===== config.mk =====
export PLATFORM = ihp-sg13g2
export DESIGN_NAME = adder_seq_ctrl
export DESIGN_NICKNAME = d
export VERILOG_FILES = /design/src/rtl/adder_seq_ctrl.sv
export SDC_FILE = /design/constraint.sdc
export NUM_CORES = 1
export LEC_CHECK = 0
export BUFFER_PORTS_ARGS = -buffer_cell sg13g2_buf_2
export CELL_PAD_IN_SITES_DETAIL_PLACEMENT = 1
export CELL_PAD_IN_SITES_GLOBAL_PLACEMENT = 2
export CORE_ASPECT_RATIO = 1.75
export CORE_MARGIN = 22
export CORE_UTILIZATION = 23
export DETAILED_ROUTE_END_ITERATION = 7
export PLACE_DENSITY = 0.52
export SETUP_SLACK_MARGIN = 0.5
export SYNTH_ARGS = -nofsm -noshare
export SYNTH_HDL_FRONTEND = slang
export SYNTH_SLANG_ARGS = --single-unit

===== constraint.sdc =====
create_clock -name clk -period 2.72 [get_ports clk]
set_input_delay 0.544 -clock clk [delete_from_list [all_inputs] [get_ports clk]]
set_output_delay 0.544 -clock clk [all_outputs]
set_load 0.02 [all_outputs]

===== src/rtl/adder_seq_ctrl.sv =====
// Multi-cycle add/subtract controller: one SLICE-bit ripple slice reused
// over WIDTH/SLICE cycles with a registered inter-slice carry.
module adder_seq_ctrl #(
  parameter int WIDTH = 64,
  parameter int SLICE = 16
) (
  input  logic             clk,
  input  logic             rst_n,
  input  logic             in_valid,
  output logic             in_ready,
  input  logic [WIDTH-1:0] a,
  input  logic [WIDTH-1:0] b,
  input  logic             sub,
  input  logic             abort,
  output logic             out_valid,
  input  logic             out_ready,
  output logic [WIDTH-1:0] result,
  output logic             cout,
  output logic             of,
  output logic             zf,
  output logic             sf,
  output logic             busy
);

  localparam int NSLICE = WIDTH / SLICE;
  localparam int KW = (NSLICE > 1) ? $clog2(NSLICE) : 1;
  localparam logic [KW-1:0] KLAST = KW'(NSLICE - 1);

  typedef enum logic [1:0] {
    IDLE,
    RUN,
    DONE
  } state_e;

  state_e state_q, state_d;

  logic [NSLICE-1:0][SLICE-1:0] opa_q, opa_d;
  logic [NSLICE-1:0][SLICE-1:0] opb_q, opb_d;
  logic [NSLICE-1:0][SLICE-1:0] res_q, res_d;
  logic [KW-1:0] k_q, k_d;
  logic c_q, c_d;
  logic cout_q, cout_d;
  logic of_q, of_d;
  logic zf_q, zf_d;
  logic sf_q, sf_d;

  logic [SLICE:0] sum;
  logic cmsb;

  always_ff @(posedge clk or negedge rst_n) begin
    if (!rst_n) begin
      state_q <= IDLE;
      opa_q   <= '0;
      opb_q   <= '0;
      res_q   <= '0;
      k_q     <= '0;
      c_q     <= 1'b0;
      cout_q  <= 1'b0;
      of_q    <= 1'b0;
      zf_q    <= 1'b0;
      sf_q    <= 1'b0;
    end else begin
      state_q <= state_d;
      opa_q   <= opa_d;
      opb_q   <= opb_d;
      res_q   <= res_d;
      k_q     <= k_d;
      c_q     <= c_d;
      cout_q  <= cout_d;
      of_q    <= of_d;
      zf_q    <= zf_d;
      sf_q    <= sf_d;
    end
  end

  always_comb begin
    state_d = state_q;
    opa_d   = opa_q;
    opb_d   = opb_q;
    res_d   = res_q;
    k_d     = k_q;
    c_d     = c_q;
    cout_d  = cout_q;
    of_d    = of_q;
    zf_d    = zf_q;
    sf_d    = sf_q;

    sum = {1'b0, opa_q[k_q]} + {1'b0, opb_q[k_q]}
        + (SLICE+1)'(c_q);
    // carry into the slice MSB recovered from its sum bit
    cmsb = sum[SLICE-1] ^ opa_q[k_q][SLICE-1]
         ^ opb_q[k_q][SLICE-1];

    unique case (state_q)
      IDLE: begin
        if (in_valid) begin
          opa_d   = a;
          opb_d   = b ^ {WIDTH{sub}};
          c_d     = sub;
          k_d     = '0;
          state_d = RUN;
        end
      end
      RUN: begin
        if (abort) begin
          state_d = IDLE;
        end else begin
          res_d[k_q] = sum[SLICE-1:0];
          c_d = sum[SLICE];
          k_d = k_q + 1'b1;
          if (k_q == KLAST) begin
            cout_d  = sum[SLICE];
            of_d    = cmsb ^ sum[SLICE];
            zf_d    = ~|res_d;
            sf_d    = res_d[NSLICE-1][SLICE-1];
            state_d = DONE;
          end
        end
      end
      DONE: begin
        if (out_ready) state_d = IDLE;
      end
      default: state_d = IDLE;
    endcase
  end

  assign in_ready  = rst_n & (state_q == IDLE);
  assign busy      = (state_q == RUN);
  assign out_valid = (state_q == DONE);
  assign result    = res_q;
  assign cout      = cout_q;
  assign of        = of_q;
  assign zf        = zf_q;
  assign sf        = sf_q;

endmodule


===== ihp-sg13g2_excerpts/config.mk =====
# Some lines of ihp-sg13g2/config.mk
# A value set with ?= is a default, which the design's own settings replace.
export DONT_USE_CELLS += \
sg13g2_lgcp_1 \
sg13g2_sighold \
sg13g2_slgcp_1 \
sg13g2_dfrbp_2
export MIN_ROUTING_LAYER    ?= Metal2
export MAX_ROUTING_LAYER    ?= Metal5

===== ihp-sg13g2_excerpts/tech.lef =====
# Some lines of ihp-sg13g2/lef/sg13g2_tech.lef
LAYER Metal1
  TYPE ROUTING ;
  DIRECTION HORIZONTAL ;
  PITCH 0.42 ;
  WIDTH 0.16 ;
END Metal1
LAYER Metal2
  TYPE ROUTING ;
  DIRECTION VERTICAL ;
  PITCH 0.48 ;
  WIDTH 0.20 ;
END Metal2
LAYER Metal3
  TYPE ROUTING ;
  DIRECTION HORIZONTAL ;
  PITCH 0.42 ;
  WIDTH 0.20 ;
END Metal3
LAYER Metal4
  TYPE ROUTING ;
  DIRECTION VERTICAL ;
  PITCH 0.48 ;
  WIDTH 0.20 ;
END Metal4
LAYER Metal5
  TYPE ROUTING ;
  DIRECTION HORIZONTAL ;
  PITCH 0.42 ;
  WIDTH 0.20 ;
END Metal5
# Some lines of ihp-sg13g2/lef/sg13g2_stdcell.lef
SITE CoreSite
  CLASS CORE ;
  SIZE 0.48 BY 3.78 ;
END CoreSite

===== ihp-sg13g2_excerpts/setRC.tcl =====
# Some lines of ihp-sg13g2/setRC.tcl
# kohm/um and pF/um, for estimates until the routed wires are extracted.
set_layer_rc -layer Metal2 -resistance 2.53519E-03 -capacitance 1.69121E-04
set_layer_rc -layer Metal3 -resistance 1.54329E-03 -capacitance 1.82832E-04
set_layer_rc -layer Metal4 -resistance 6.31424E-04 -capacitance 1.66454E-04
set_layer_rc -layer Metal5 -resistance 6.84051E-04 -capacitance 8.57431E-05
set_wire_rc -signal -resistance 2.07259E-03 -capacitance 1.73072E-04
set_wire_rc -clock -resistance 2.48603E-03 -capacitance 1.44812E-04

===== ihp-sg13g2_excerpts/cells.lib =====
/* Parts of the Liberty data used for synthesis and timing (excerpt, values as in the source).
   Cells: for some kinds of gate, the type with the most total area after synthesis (run 1). It also
   covers part of the worst setup path after layout (run 1). Delay tables are given for some arcs of
   that path. Of an arc's conditions, only those that set its delay on the path are kept. Other
   cells, attributes and tables are omitted. */
/* ihp-sg13g2/lib/sg13g2_stdcell_typ_1p20V_25C.lib */
library (sg13g2_stdcell_typ_1p20V_25C) {
  delay_model : table_lookup;
  capacitive_load_unit (1,pf);
  leakage_power_unit : "1pW";
  time_unit : "1ns";
  voltage_unit : "1V";
  input_threshold_pct_fall : 50;
  input_threshold_pct_rise : 50;
  nom_temperature : 25;
  nom_voltage : 1.2;
  output_threshold_pct_fall : 50;
  output_threshold_pct_rise : 50;
  slew_lower_threshold_pct_fall : 20;
  slew_lower_threshold_pct_rise : 20;
  slew_upper_threshold_pct_fall : 80;
  slew_upper_threshold_pct_rise : 80;
  operating_conditions (sg13g2_stdcell_typ_1p20V_25C) {
    process : 1;
    temperature : 25;
    voltage : 1.2;
  }
  lu_table_template (TIMING_DELAY_7x7ds1) {
    variable_1 : input_net_transition;
    variable_2 : total_output_net_capacitance;
  }
  cell (sg13g2_a221oi_1) {
    area : 14.5152;
    pin (Y) {
      direction : "output";
      function : "!((A1*A2)+(B1*B2)+C1)";
      timing () {
        related_pin : "A1";
        timing_sense : negative_unate;
        timing_type : combinational;
        when : "(A2 * B1 * !B2 * !C1)";
        cell_rise (TIMING_DELAY_7x7ds1) {
          index_1 ("0.0186, 0.0966, 0.174, 0.3294, 0.6408, 1.263, 2.5074");
          index_2 ("0.001, 0.0234, 0.039, 0.0648, 0.108, 0.18, 0.3");
          values ( \
            "0.10679, 0.30735, 0.444921, 0.671691, 1.05128, 1.68375, 2.7378", \
            "0.135137, 0.3378, 0.475713, 0.703604, 1.08316, 1.71695, 2.77014", \
            "0.154811, 0.360753, 0.498959, 0.72667, 1.1073, 1.73988, 2.79421", \
            "0.183059, 0.401952, 0.541986, 0.770378, 1.15091, 1.784, 2.83895", \
            "0.219355, 0.471195, 0.61993, 0.854234, 1.2376, 1.87153, 2.92674", \
            "0.256057, 0.574737, 0.74316, 0.998888, 1.39894, 2.04265, 3.09675", \
            "0.29415, 0.717137, 0.92849, 1.22462, 1.67253, 2.3567, 3.43885" \
          );
        }
      }
    }
    pin (A1) {
      direction : "input";
      capacitance : 0.00296655;
      rise_capacitance : 0.00294125;
      fall_capacitance : 0.00299185;
    }
    pin (A2) {
      direction : "input";
      capacitance : 0.00300247;
      rise_capacitance : 0.00305076;
      fall_capacitance : 0.00295419;
    }
    pin (B1) {
      direction : "input";
      capacitance : 0.00292453;
      rise_capacitance : 0.00291621;
      fall_capacitance : 0.00293285;
    }
    pin (B2) {
      direction : "input";
      capacitance : 0.00302059;
      rise_capacitance : 0.00308525;
      fall_capacitance : 0.00295594;
    }
    pin (C1) {
      direction : "input";
      capacitance : 0.0028559;
      rise_capacitance : 0.00293337;
      fall_capacitance : 0.00277843;
    }
  }
  cell (sg13g2_dfrbpq_1) {
    area : 48.9888;
    cell_leakage_power : 510.516;
    pin (Q) {
      direction : "output";
      function : "IQ";
    }
    pin (CLK) {
      direction : "input";
      capacitance : 0.00276968;
      rise_capacitance : 0.00296935;
      fall_capacitance : 0.00253673;
    }
    pin (D) {
      direction : "input";
      capacitance : 0.00141962;
      rise_capacitance : 0.00140953;
      fall_capacitance : 0.00142972;
    }
    pin (RESET_B) {
      direction : "input";
      capacitance : 0.00508666;
      rise_capacitance : 0.00509659;
      fall_capacitance : 0.00507838;
    }
    ff (IQ,IQN) {
      clear : "RESET_B'";
      clocked_on : "CLK";
      next_state : "D";
    }
  }
  cell (sg13g2_dfrbpq_2) {
    area : 50.8032;
    pin (Q) {
      direction : "output";
      function : "IQ";
      timing () {
        related_pin : "CLK";
        timing_sense : non_unate;
        timing_type : rising_edge;
        cell_rise (TIMING_DELAY_7x7ds1) {
          index_1 ("0.0186, 0.0966, 0.174, 0.3294, 0.6408, 1.263, 2.5074");
          index_2 ("0.001, 0.0468, 0.078, 0.1296, 0.216, 0.36, 0.6");
          values ( \
            "0.167479, 0.239245, 0.282804, 0.354412, 0.474129, 0.673521, 1.006", \
            "0.205028, 0.276785, 0.320311, 0.392013, 0.511729, 0.711206, 1.04357", \
            "0.230715, 0.302456, 0.345941, 0.417511, 0.537241, 0.736556, 1.0695", \
            "0.269105, 0.340814, 0.384362, 0.455974, 0.575667, 0.774967, 1.10725", \
            "0.3243, 0.396061, 0.439583, 0.511148, 0.630938, 0.830225, 1.16242", \
            "0.400433, 0.47233, 0.515871, 0.587529, 0.707205, 0.906748, 1.23883", \
            "0.502744, 0.575123, 0.618683, 0.690349, 0.810033, 1.00941, 1.34157" \
          );
        }
      }
    }
    pin (CLK) {
      direction : "input";
      capacitance : 0.00277906;
      rise_capacitance : 0.00297907;
      fall_capacitance : 0.00254571;
    }
    pin (D) {
      direction : "input";
      capacitance : 0.00142328;
      rise_capacitance : 0.00141333;
      fall_capacitance : 0.00143324;
    }
    pin (RESET_B) {
      direction : "input";
      capacitance : 0.00513072;
      rise_capacitance : 0.00514108;
      fall_capacitance : 0.00512209;
    }
    ff (IQ,IQN) {
      clear : "RESET_B'";
      clocked_on : "CLK";
      next_state : "D";
    }
  }
  cell (sg13g2_mux2_1) {
    area : 18.144;
    cell_leakage_power : 246.339;
    pin (X) {
      direction : "output";
      function : "(!S*A0)+(S*A1)";
    }
    pin (A0) {
      direction : "input";
      capacitance : 0.00278055;
      rise_capacitance : 0.00282301;
      fall_capacitance : 0.00273808;
    }
    pin (A1) {
      direction : "input";
      capacitance : 0.00288461;
      rise_capacitance : 0.0029269;
      fall_capacitance : 0.00284232;
    }
    pin (S) {
      direction : "input";
      capacitance : 0.00505031;
      rise_capacitance : 0.00509659;
      fall_capacitance : 0.00500403;
    }
  }
  cell (sg13g2_o21ai_1) {
    area : 9.072;
    cell_leakage_power : 126.64;
    pin (Y) {
      direction : "output";
      function : "!((A1+A2)*B1)";
    }
    pin (A1) {
      direction : "input";
      capacitance : 0.00337155;
      rise_capacitance : 0.00346418;
      fall_capacitance : 0.00327892;
    }
    pin (A2) {
      direction : "input";
      capacitance : 0.0033406;
      rise_capacitance : 0.00352754;
      fall_capacitance : 0.00315366;
    }
    pin (B1) {
      direction : "input";
      capacitance : 0.00320963;
      rise_capacitance : 0.00329962;
      fall_capacitance : 0.00311964;
    }
  }
}

; ---- Cells and area after synthesis (run 1), for the excerpt's cell types
[synth_cell_usage]
columns = lib_cell, n, area_um2
row1 = dfrbpq_1, 201, 9846.7
row2 = o21ai_1, 164, 1487.8
row3 = mux2_1, 67, 1215.6
row4 = a221oi_1, 11, 159.7
row5 = other types (29), 539, 6170.2
row6 = all cells, 982, 18880.1

; ---- Slew, load and delay along the final worst setup path (run 1)
; Loads are pin plus wire capacitance. Wire resistance can move a delay away from a plain table lookup.
[layout_launch]
path_kind = register to register
launch_clk_at_ns = 0.2551
[layout_path_arcs]
columns = lib_cell, arc, edge_in_out, wire_delay_in_ns, input_transition_ns, load_pF, cell_delay_ns
row1 = dfrbpq_2, CLK to Q, rise to rise, 0.0000, 0.0251, 0.0206, 0.2012
row2 = buf_16, A to X, rise to rise, 0.0002, 0.0539, 0.0787, 0.0869
row3 = buf_16, A to X, rise to rise, 0.0051, 0.0347, 0.0572, 0.0746
row4 = mux4_1, S0 to X, rise to fall, 0.0011, 0.0280, 0.0200, 0.2681
row5 = buf_8, A to X, fall to fall, 0.0004, 0.0939, 0.0117, 0.1027
row6 = a21oi_2, A2 to Y, fall to rise, 0.0002, 0.0226, 0.0121, 0.0851
row7 = a22oi_1, B2 to Y, rise to fall, 0.0002, 0.0893, 0.0084, 0.0936
row8 = a21o_1, A1 to X, fall to fall, 0.0001, 0.0811, 0.0175, 0.1630
row9 = buf_1, A to X, fall to fall, 0.0003, 0.0703, 0.0045, 0.0831
row10 = a221oi_1, A1 to Y, fall to rise, 0.0000, 0.0253, 0.0106, 0.1953
row11 = nor2_2, A to Y, rise to fall, 0.0001, 0.1946, 0.0156, 0.1043
row12 = a21oi_2, A2 to Y, fall to rise, 0.0002, 0.0684, 0.0132, 0.1053
row13 = buf_2, A to X, rise to rise, 0.0002, 0.0816, 0.0094, 0.0993
row14 = xor2_1, B to X, rise to fall, 0.0001, 0.0328, 0.0176, 0.1165
row15 = o21ai_1, A1 to Y, fall to rise, 0.0005, 0.1318, 0.0057, 0.1386
row16 = nand4_1, B to Y, rise to fall, 0.0001, 0.0987, 0.0070, 0.1467
row17 = a221oi_1, B1 to Y, fall to rise, 0.0001, 0.1222, 0.0018, 0.1360
[layout_path_end]
t_arrival_ns = 2.4643
required_ns = 2.8435
setup_slack_ns = 0.3792

==> metrics.txt, run 1 <==
f_max=427.2 MHz; H-tree depth=2; mux share of post-synthesis cell area=0.1290; R2R Setup Slk=0.38 ns; CP arrival=2.46 ns; compound-gate portion of the synthesized area=0.1095; Total GRT Usage=0.06337; drt first-iter violations=321; Sink Count=201; first-pass GRT wire length=76020 um; Crit path largest cell delay=0.27 ns; Routed WL=53350 um; Mapped Nets=1116; unrepaired setup endpoints after global routing=true; Mean Syn Cell Area=19.23 um2; CP Max Fanout=8; clock edge transition at the registers on the reported setup and hold paths=0.03 ns; main combinational cell family by area after synthesis=multiplexers; Slew headroom=0.8098; worst path cell trace=buf_16, buf_16, mux4_1, buf_8, a21oi_2, a22oi_1, a21o_1, buf_1, a221oi_1, nor2_2, a21oi_2, buf_2, xor2_1, o21ai_1, nand4_1, a221oi_1; routed length per instance=39.03 um; number of CTS-inserted buffers=31; status=finished, final reports clean; Req. time, crit path=2.84 ns; initial antenna violation count=0; routability cong.=0.5387; max-fanout violation count=0; mapped cell area=18880 um2; placed cells=1262; Final TNS setup=0 ns; Chip Height=423.0 um; post-route antenna net violation count=0; startpoint types=flip-flop; WP buf/inv=5; pin count of the biggest net entering global routing=9; vias in the first global route=9333; vias per inst=6.227; yosys warns=1; CTS Root Cell=buf_16; Final HPWL DP=43670 um; post-synthesis simple-gate area fraction=0.1245; global route overflow=0; Tmin final=2.341 ns; CTS tree=built; Skew-Pair Late Insertion Delay=0.26 ns; Setup crit end kind=flip-flop; num rows=100; via count=8512; Mapped Cells=982; max-slew violations=0; Synth Register Bits=201; skew final=0.01021 ns; Total Nets Final=1499; cell family with most CP delay=compound AO/OA/AOI/OAI gates; Longest Clk Path Bufs=3; Post-Layout Cell Count=1367; setup violators final=0; Ports=205; die width=260.6 um; post-synth cell types=33; initial core utilization=0.2307; First-pass DRT Iterations=4; die area=110200 um2; Tapcells=0; post-synth top area cell=dfrbpq_1; Seq/Total Area, Yosys=0.5215; Hold/Removal Path Class=reg -> reg; Synth-to-Final Area Change=25.34%; Slew @ Worst Pin=0.4769 ns; port bufs=204; post-synth top area share=0.5215; layout cell share with drive strength beyond 1=0.2195; synth top area cells=dfrbpq_1, o21ai_1, mux4_1; XOR/XNOR Fraction of Synth Area=0.07534; drt drc=0; area of the core=81830 um2; n_diodes=0; crit path kind=reg -> reg; crit share post-route=0.8606; Top FF cell, synth=dfrbpq_1; maxcap violations=0; Critical-path top delay cell=mux4_1; final hold vios=0; Hold WS=0.2808 ns
layer usage:
layer   wire length [um]  vias up  global-route usage
Metal5                 0        -                   0
Metal3             24240       92              0.1021
Metal1                 -     4406                   -
Metal2             28000     4014              0.1565
Metal4              1111        0           0.0007113
cell families (layout without fill, tap and decap cells):
logic type | after synthesis | after routing
and+or+nand+nor | 288 | 288
AOI/OAI and AO/OA | 214 | 214
DFF | 201 | 201
muxes | 99 | 99
xor gates and xnor gates | 98 | 98
buffers and inverters | 82 | 467
path summary, 6_finish.rpt:
kind,start,end,cells after the start
max in group asynchronous,rst_n,opa_q[0],4
hold reg to reg,opb_q[46],opb_q[46],2
setup / recovery,k_q[1],zf,16
min in group asynchronous,rst_n,result[34],2
hold / removal,opb_q[46],opb_q[46],2
setup reg to reg,k_q[1],zf,16
stage by stage:
| step | worst slack, ns | cell area, um2 | utilization |
|---|---|---|---|
| after floorplan | 0.5351 | 18880 | - |
| final | 0.3792 | 23670 | 0.2892 |
| after detailed placement | 0.1091 | 21240 | 0.2596 |
| after CTS | 0.3645 | 23360 | 0.2855 |
| after global placement | 0.1330 | 21240 | 0.2596 |
| after global routing | 0.2289 | 23670 | 0.2892 |
synthesized netlist by cell type, types with 13 or more instances:
cell type / n
nor2_1: 32
a21oi_1: 14
xnor2_1: 84
mux2_1: 67
nor3_1: 13
dfrbpq_1: 201
buf_1: 55
o21ai_1: 164
xor2_1: 14
a22oi_1: 14
mux4_1: 32
nand2_1: 163
sequential cells by signal, summed over array words and instances (netlist names):
| register | flops |
|---|---|
| k_q | 2 |
| state_q | 2 |
| cout | 1 |
| opa_q | 64 |
| result | 64 |
| c_q | 1 |
| opb_q | 64 |
| sf | 1 |
| of | 1 |
| zf | 1 |
worst reg2reg max path, delay by kind of cell, from the launching register on:
family          cells  stage delay (ns)
compound gates      7             0.93
mux                 1             0.27
flops               1             0.20
buf+inv             5             0.45
xor+xnor            1             0.12
simple gates        2             0.25
final cells by class:
type	count	area, um2
clock inverters	1	5.443
repair buffers	420	3861
fillers	5803	58160
clock buffers	34	1542
multi-input cells	699	8343
inverters	12	65.32
flip-flops and latches	201	9849
cell usage in the layout, fill, tap and decap left out:
cell type	netlist	layout
a21o_1	10	9
a21o_2	0	1
a21oi_1	14	11
a21oi_2	1	4
a221oi_1	11	11
a22oi_1	14	14
and2_1	10	10
and3_1	2	2
and4_1	3	1
and4_2	0	2
buf_1	55	172
buf_16	2	36
buf_2	6	221
buf_4	2	8
buf_8	5	17
dfrbpq_1	201	200
dfrbpq_2	0	1
inv_1	12	13
mux2_1	67	67
mux4_1	32	32
nand2_1	163	162
nand2_2	0	1
nand2b_1	10	10
nand3_1	12	12
nand4_1	4	4
nor2_1	32	30
nor2_2	2	4
nor2b_1	8	7
nor2b_2	0	1
nor3_1	13	12
nor3_2	1	2
nor4_1	12	10
nor4_2	0	2
o21ai_1	164	164
or2_1	9	9
or3_1	5	5
or4_1	2	2
xnor2_1	84	84
xor2_1	14	14
repair_timing:
item,CTS,global route
hold buffers,0,0
setup endpoints to repair,25,37
cloned,0,0
pin swaps,31,29
setup buffers,50,20
resized for setup,28,19
Power of run 1 is left out: the tool's default activity adds up to more than one toggle a clock period on the data nets, which glitch-free logic cannot reach.
==> inputs of run 2 (changes only) <==
--- a/config.mk
+++ b/config.mk
@@ -12,7 +12,7 @@
 export CORE_MARGIN = 22
 export CORE_UTILIZATION = 23
 export DETAILED_ROUTE_END_ITERATION = 7
-export PLACE_DENSITY = 0.52
+export PLACE_DENSITY = 0.6
 export SETUP_SLACK_MARGIN = 0.5
 export SYNTH_ARGS = -nofsm -noshare
 export SYNTH_HDL_FRONTEND = slang
==> run 2 against run 1 <==
Compared with the run above: sequential share of layout area increased by 0.35 points; routed wire length shrank 3.4%; via count decreased by 1.7%; non-clock buffer count fell by 16; critical endpoint unchanged; global-route usage decreased by 0.25 points; cell count is 1.2% lower; critical path type unchanged; final area decreased by 0.83%; clock skew about the same; die area unchanged; core utilization down 0.24 points; first-iteration DRC count down 15%.
==> metrics.txt, run 2 (synthesis gave the netlist of run 1 again) <==
status=finished, final reports clean; layer with the highest usage=Metal2; Setup crit end kind=flip-flop; hold path start=result[62]; most frequent cells in the layout=buf_2, dfrbpq_1, o21ai_1, buf_1, nand2_1; Metal4 wire len=840 um; layout cell share with drive strength beyond 1=0.2184; Ports=205; initial core utilization=0.2307; vias in the first global route=9122; Total Nets Final=1483; global route overflow=0; Post-Layout Cell Count=1351; CP Max Fanout=6; CTS tree=built; Slew headroom=0.8120; port bufs=204; Total GRT Usage=0.06087; Hold WS=0.2799 ns; routability cong.=0.5485; maxcap violations=0; wl on Metal2=27530 um; Synth-to-Final Area Change=24.30%; Slew @ Worst Pin=0.4713 ns; via count=8367; area of the core=81830 um2; max-slew violations=0; cts hold-fix bufs=0; Req. time, crit path=2.85 ns; die area=110200 um2; unrepaired setup endpoints after global routing=true; Metal4 Use GR=0; max-fanout violation count=0; worst r2r src=k_q[1]; num rows=100; first-pass GRT wire length=73920 um; commonest non-fill, non-tap cell in the layout=buf_2; Final HPWL DP=42170 um; H-tree depth=2; post-route antenna net violation count=0; Skew-Pair Late Insertion Delay=0.26 ns; pin count of the biggest net entering global routing=9; Hold/Removal Path Class=reg -> reg; number of CTS-inserted buffers=31; First-pass DRT Iterations=4; setup violators final=0; final hold vios=0; Longest Clk Path Bufs=3; initial antenna violation count=0; routed wl Metal3=23180 um; Sink Count=201; crit path kind=reg -> reg; skew final=0.01043 ns; CP arrival=2.41 ns; global-route track usage on Metal3=0.09706; Chip Height=423.0 um; drt drc=0; drt first-iter violations=274; placed inst area=21180 um2; Tmin final=2.289 ns; routed length per instance=38.16 um; CTS Root Cell=buf_16; Tapcells=0; crit share post-route=0.8416; die width=260.6 um; worst setup path start=k_q[1]; vias per inst=6.193; n_diodes=0; startpoint types=flip-flop; Routed WL=51550 um; clock edge transition at the registers on the reported setup and hold paths=0.03 ns; placed cells=1258; Metal2 usage=0.1523; cell area after layout=23470 um2; f_max=436.8 MHz; Final TNS setup=0 ns
## run 2: critical path, cell delays in order, from the launching register on
cell	delay (ns)
dfrbpq_2	0.23
buf_2	0.14
mux4_1	0.27
buf_1	0.09
xor2_1	0.18
or2_1	0.13
a21o_1	0.11
nand4_1	0.40
nand2_1	0.15
nor4_1	0.08
o21ai_1	0.13
a221oi_1	0.10
nand4_1	0.07
a221oi_1	0.06
## run 2: path summary, 6_finish.rpt
check                           cells past startpoint  slack (ns)    endpoint
min in group asynchronous                           1        0.59    opa_q[5]
worst min-delay path                                2        0.28  result[62]
worst min register to register                      2        0.28  result[62]
worst max-delay path                               13        0.43          zf
worst max register to register                     13        0.43          zf
max in group asynchronous                           5        1.48   opa_q[45]
## run 2: final cells by class
| type | count | area, um2 |
|---|---|---|
| Multi-Input combinational cell | 699 | 8350 |
| Timing Repair Buffer | 404 | 3658 |
| Clock buffer | 34 | 1542 |
| Sequential cell | 201 | 9849 |
| Clock inverter | 1 | 5.443 |
| Inverter | 12 | 65.32 |
| Fill cell | 5832 | 58360 |
## run 2: layer usage
metal / vias to the layer above / share of wire
Metal5: - / 0
Metal4: 0 / 0.016
Metal3: 85 / 0.45
Metal2: 3906 / 0.53
Metal1: 4376 / -
## run 2: timing repair
item | CTS | global route
pin swaps | 19 | 29
resized for setup | 20 | 21
setup endpoints to repair | 28 | 29
hold endpoints to repair | 0 | 0
setup buffers | 32 | 26
## run 2: through the flow
step,worst slack (ns),util
finish,0.4307,0.2868
global route,0.2533,0.2868
CTS,0.3958,0.2824
detailed placement,0.08852,0.2588
global placement,0.1863,0.2588
floorplan,0.5351,-
Power of run 2 is left out for the same reason.
==> inputs of run 3 (changes only) <==
--- a/config.mk
+++ b/config.mk
@@ -12,7 +12,7 @@
 export CORE_MARGIN = 22
 export CORE_UTILIZATION = 23
 export DETAILED_ROUTE_END_ITERATION = 7
-export PLACE_DENSITY = 0.6
+export PLACE_DENSITY = 0.62
 export SETUP_SLACK_MARGIN = 0.5
 export SYNTH_ARGS = -nofsm -noshare
 export SYNTH_HDL_FRONTEND = slang
==> constraint.sdc (replaced) <==
create_clock -name clk -period 2.05 [get_ports clk]
set_input_delay 0.41 -clock clk [delete_from_list [all_inputs] [get_ports clk]]
set_output_delay 0.41 -clock clk [all_outputs]
set_load 0.02 [all_outputs]
==> run 3 against run 2 <==
Compared with the run above: the run now ends with setup timing unresolved; core utilization increased by 1.2 points; routed wire length increased by 3.2%; hold slack got worse by 0.00080 ns; critical endpoint is now result[30].
==> metrics.txt, run 3 (synthesis gave the netlist of run 1 again) <==
status=finished, violations left; failing checks=setup timing; Slew @ Worst Pin=0.2559 ns; setup ws final=-0.2337 ns; Max Used Layer=Metal4; num rows=100; wl on Metal2=28600 um; worst path cell trace=buf_16, buf_16, mux4_1, nand2_1, nand4_1, a21o_1, a221oi_1, buf_1, o21ai_1, o21ai_1, buf_1, buf_1, buf_2, xor2_1, buf_8, o21ai_1; CP Max Fanout=8; Metal4 wire len=696 um; Tapcells=0; n_diodes=0; skew final=0.01013 ns; via count=8673; fin util=0.2990; drt drc=0; worst setup path start=k_q[1]; setup violators final=26; worst r2r src=k_q[1]; Tmin final=2.284 ns; Final HPWL DP=43650 um; Total Nets Final=1561; Skew-Pair Late Insertion Delay=0.26 ns; Synth-to-Final Area Change=29.59%; initial core utilization=0.2307; max-slew violations=0; pre-CTS setup slack=-0.3165 ns; max-fanout violation count=0; cell family with most CP delay=buffers and inverters; die area=110200 um2; Crit path largest cell delay=0.27 ns; initial antenna violation count=0; Req. time, crit path=2.18 ns; routed wl Metal3=23880 um; CTS Root Cell=buf_16; vias in the first global route=9640; unrepaired setup endpoints after global routing=true; Multi-input gate area=8390 um2; final hold vios=0; Critical-path top delay cell=mux4_1; Longest Clk Path Bufs=3; most frequent cells in the layout=buf_2, dfrbpq_1, buf_1, o21ai_1, nand2_1; crit path kind=reg -> reg; CP arrival=2.41 ns; hold path start=result[49]; R2R depth=16; vias per inst=6.069; routed length per instance=37.21 um; CTS tree=built; H-tree depth=2; First-pass DRT Iterations=4; clock edge transition at the registers on the reported setup and hold paths=0.03 ns; FILL cells=5785; commonest non-fill, non-tap cell in the layout=buf_2; Worst path depth=16; Total GRT Usage=0.06305; routability cong.=0.5447; maxcap violations=0; Setup crit end kind=flip-flop; first-pass GRT wire length=76900 um; layout cell share with drive strength beyond 1=0.2456; number of CTS-inserted buffers=31; Sink Count=201; Sequential Area=9850 um2; post-route antenna net violation count=0; crit share post-route=1.114; WP buf/inv=7; Slew headroom=0.8980; startpoint types=flip-flop; Routed WL=53180 um; global route overflow=0; area of the core=81830 um2; drt first-iter violations=413; die width=260.6 um; f_max=437.9 MHz; pin count of the biggest net entering global routing=9; Hold Crit Depth=2; Chip Height=423.0 um; Hold/Removal Path Class=reg -> reg; port bufs=204; Ports=205
run 3: changes by cell type in the layout (fill, tap and decap cells not counted), moves of 2 or more:
cell and delta:
nor2_1 -3, buf_1 +31, nand2_1 -3, nand2_2 +3, buf_4 +8, and4_1 +2
nor2_2 +3, buf_8 +18, and4_2 -2, buf_2 +21
run 3: worst paths after layout:
check	end	slack, ns
setup / recovery	result[30]	-0.23
hold / removal	result[49]	0.28
setup reg to reg	result[30]	-0.23
hold reg to reg	result[49]	0.28
max in group asynchronous	opb_q[59]	0.96
min in group asynchronous	k_q[1]	0.47
run 3: repair_timing:
item	4_1_cts	5_1_grt
setup endpoints to repair	78	75
gates resized for setup	49	39
pin swaps	29	30
setup buffers	27	20
hold buffers	0	0
run 3: stage by stage:
| step | instance area (um2) | hold WS, ns | TNS (ns) | instances |
|---|---|---|---|---|
| floorplan | 18960 | 0.2620 | -0.03757 | 982 |
| global placement | 22050 | 0.2712 | -1.850 | 1343 |
| detailed placement | 22080 | 0.2762 | -3.392 | 1347 |
| CTS | 24090 | 0.2835 | -3.273 | 1409 |
| global route | 24470 | 0.2864 | -8.555 | 1429 |
| finish | 24470 | 0.2791 | -3.201 | 1429 |
run 3: tightest hold or removal path, stage by stage (launching register included):
cell and delay [ns]:
dfrbpq_1 0.17, nand2_1 0.04, o21ai_1 0.04
run 3: final cells by class:
class                   instances  share of cell area
repair buffers                482              0.1886
clock buffers                  34             0.06303
inverters                      12            0.002670
multi-input cells             699              0.3429
flip-flops and latches        201              0.4026
clock inverters                 1           0.0002225
run 3: layer usage:
layer,vias up,track usage
Metal1,4533,-
Metal5,-,0
Metal3,70,0.1009
Metal2,4070,0.1570
Metal4,0,0.0002766
Power of run 3 is left out for the same reason.
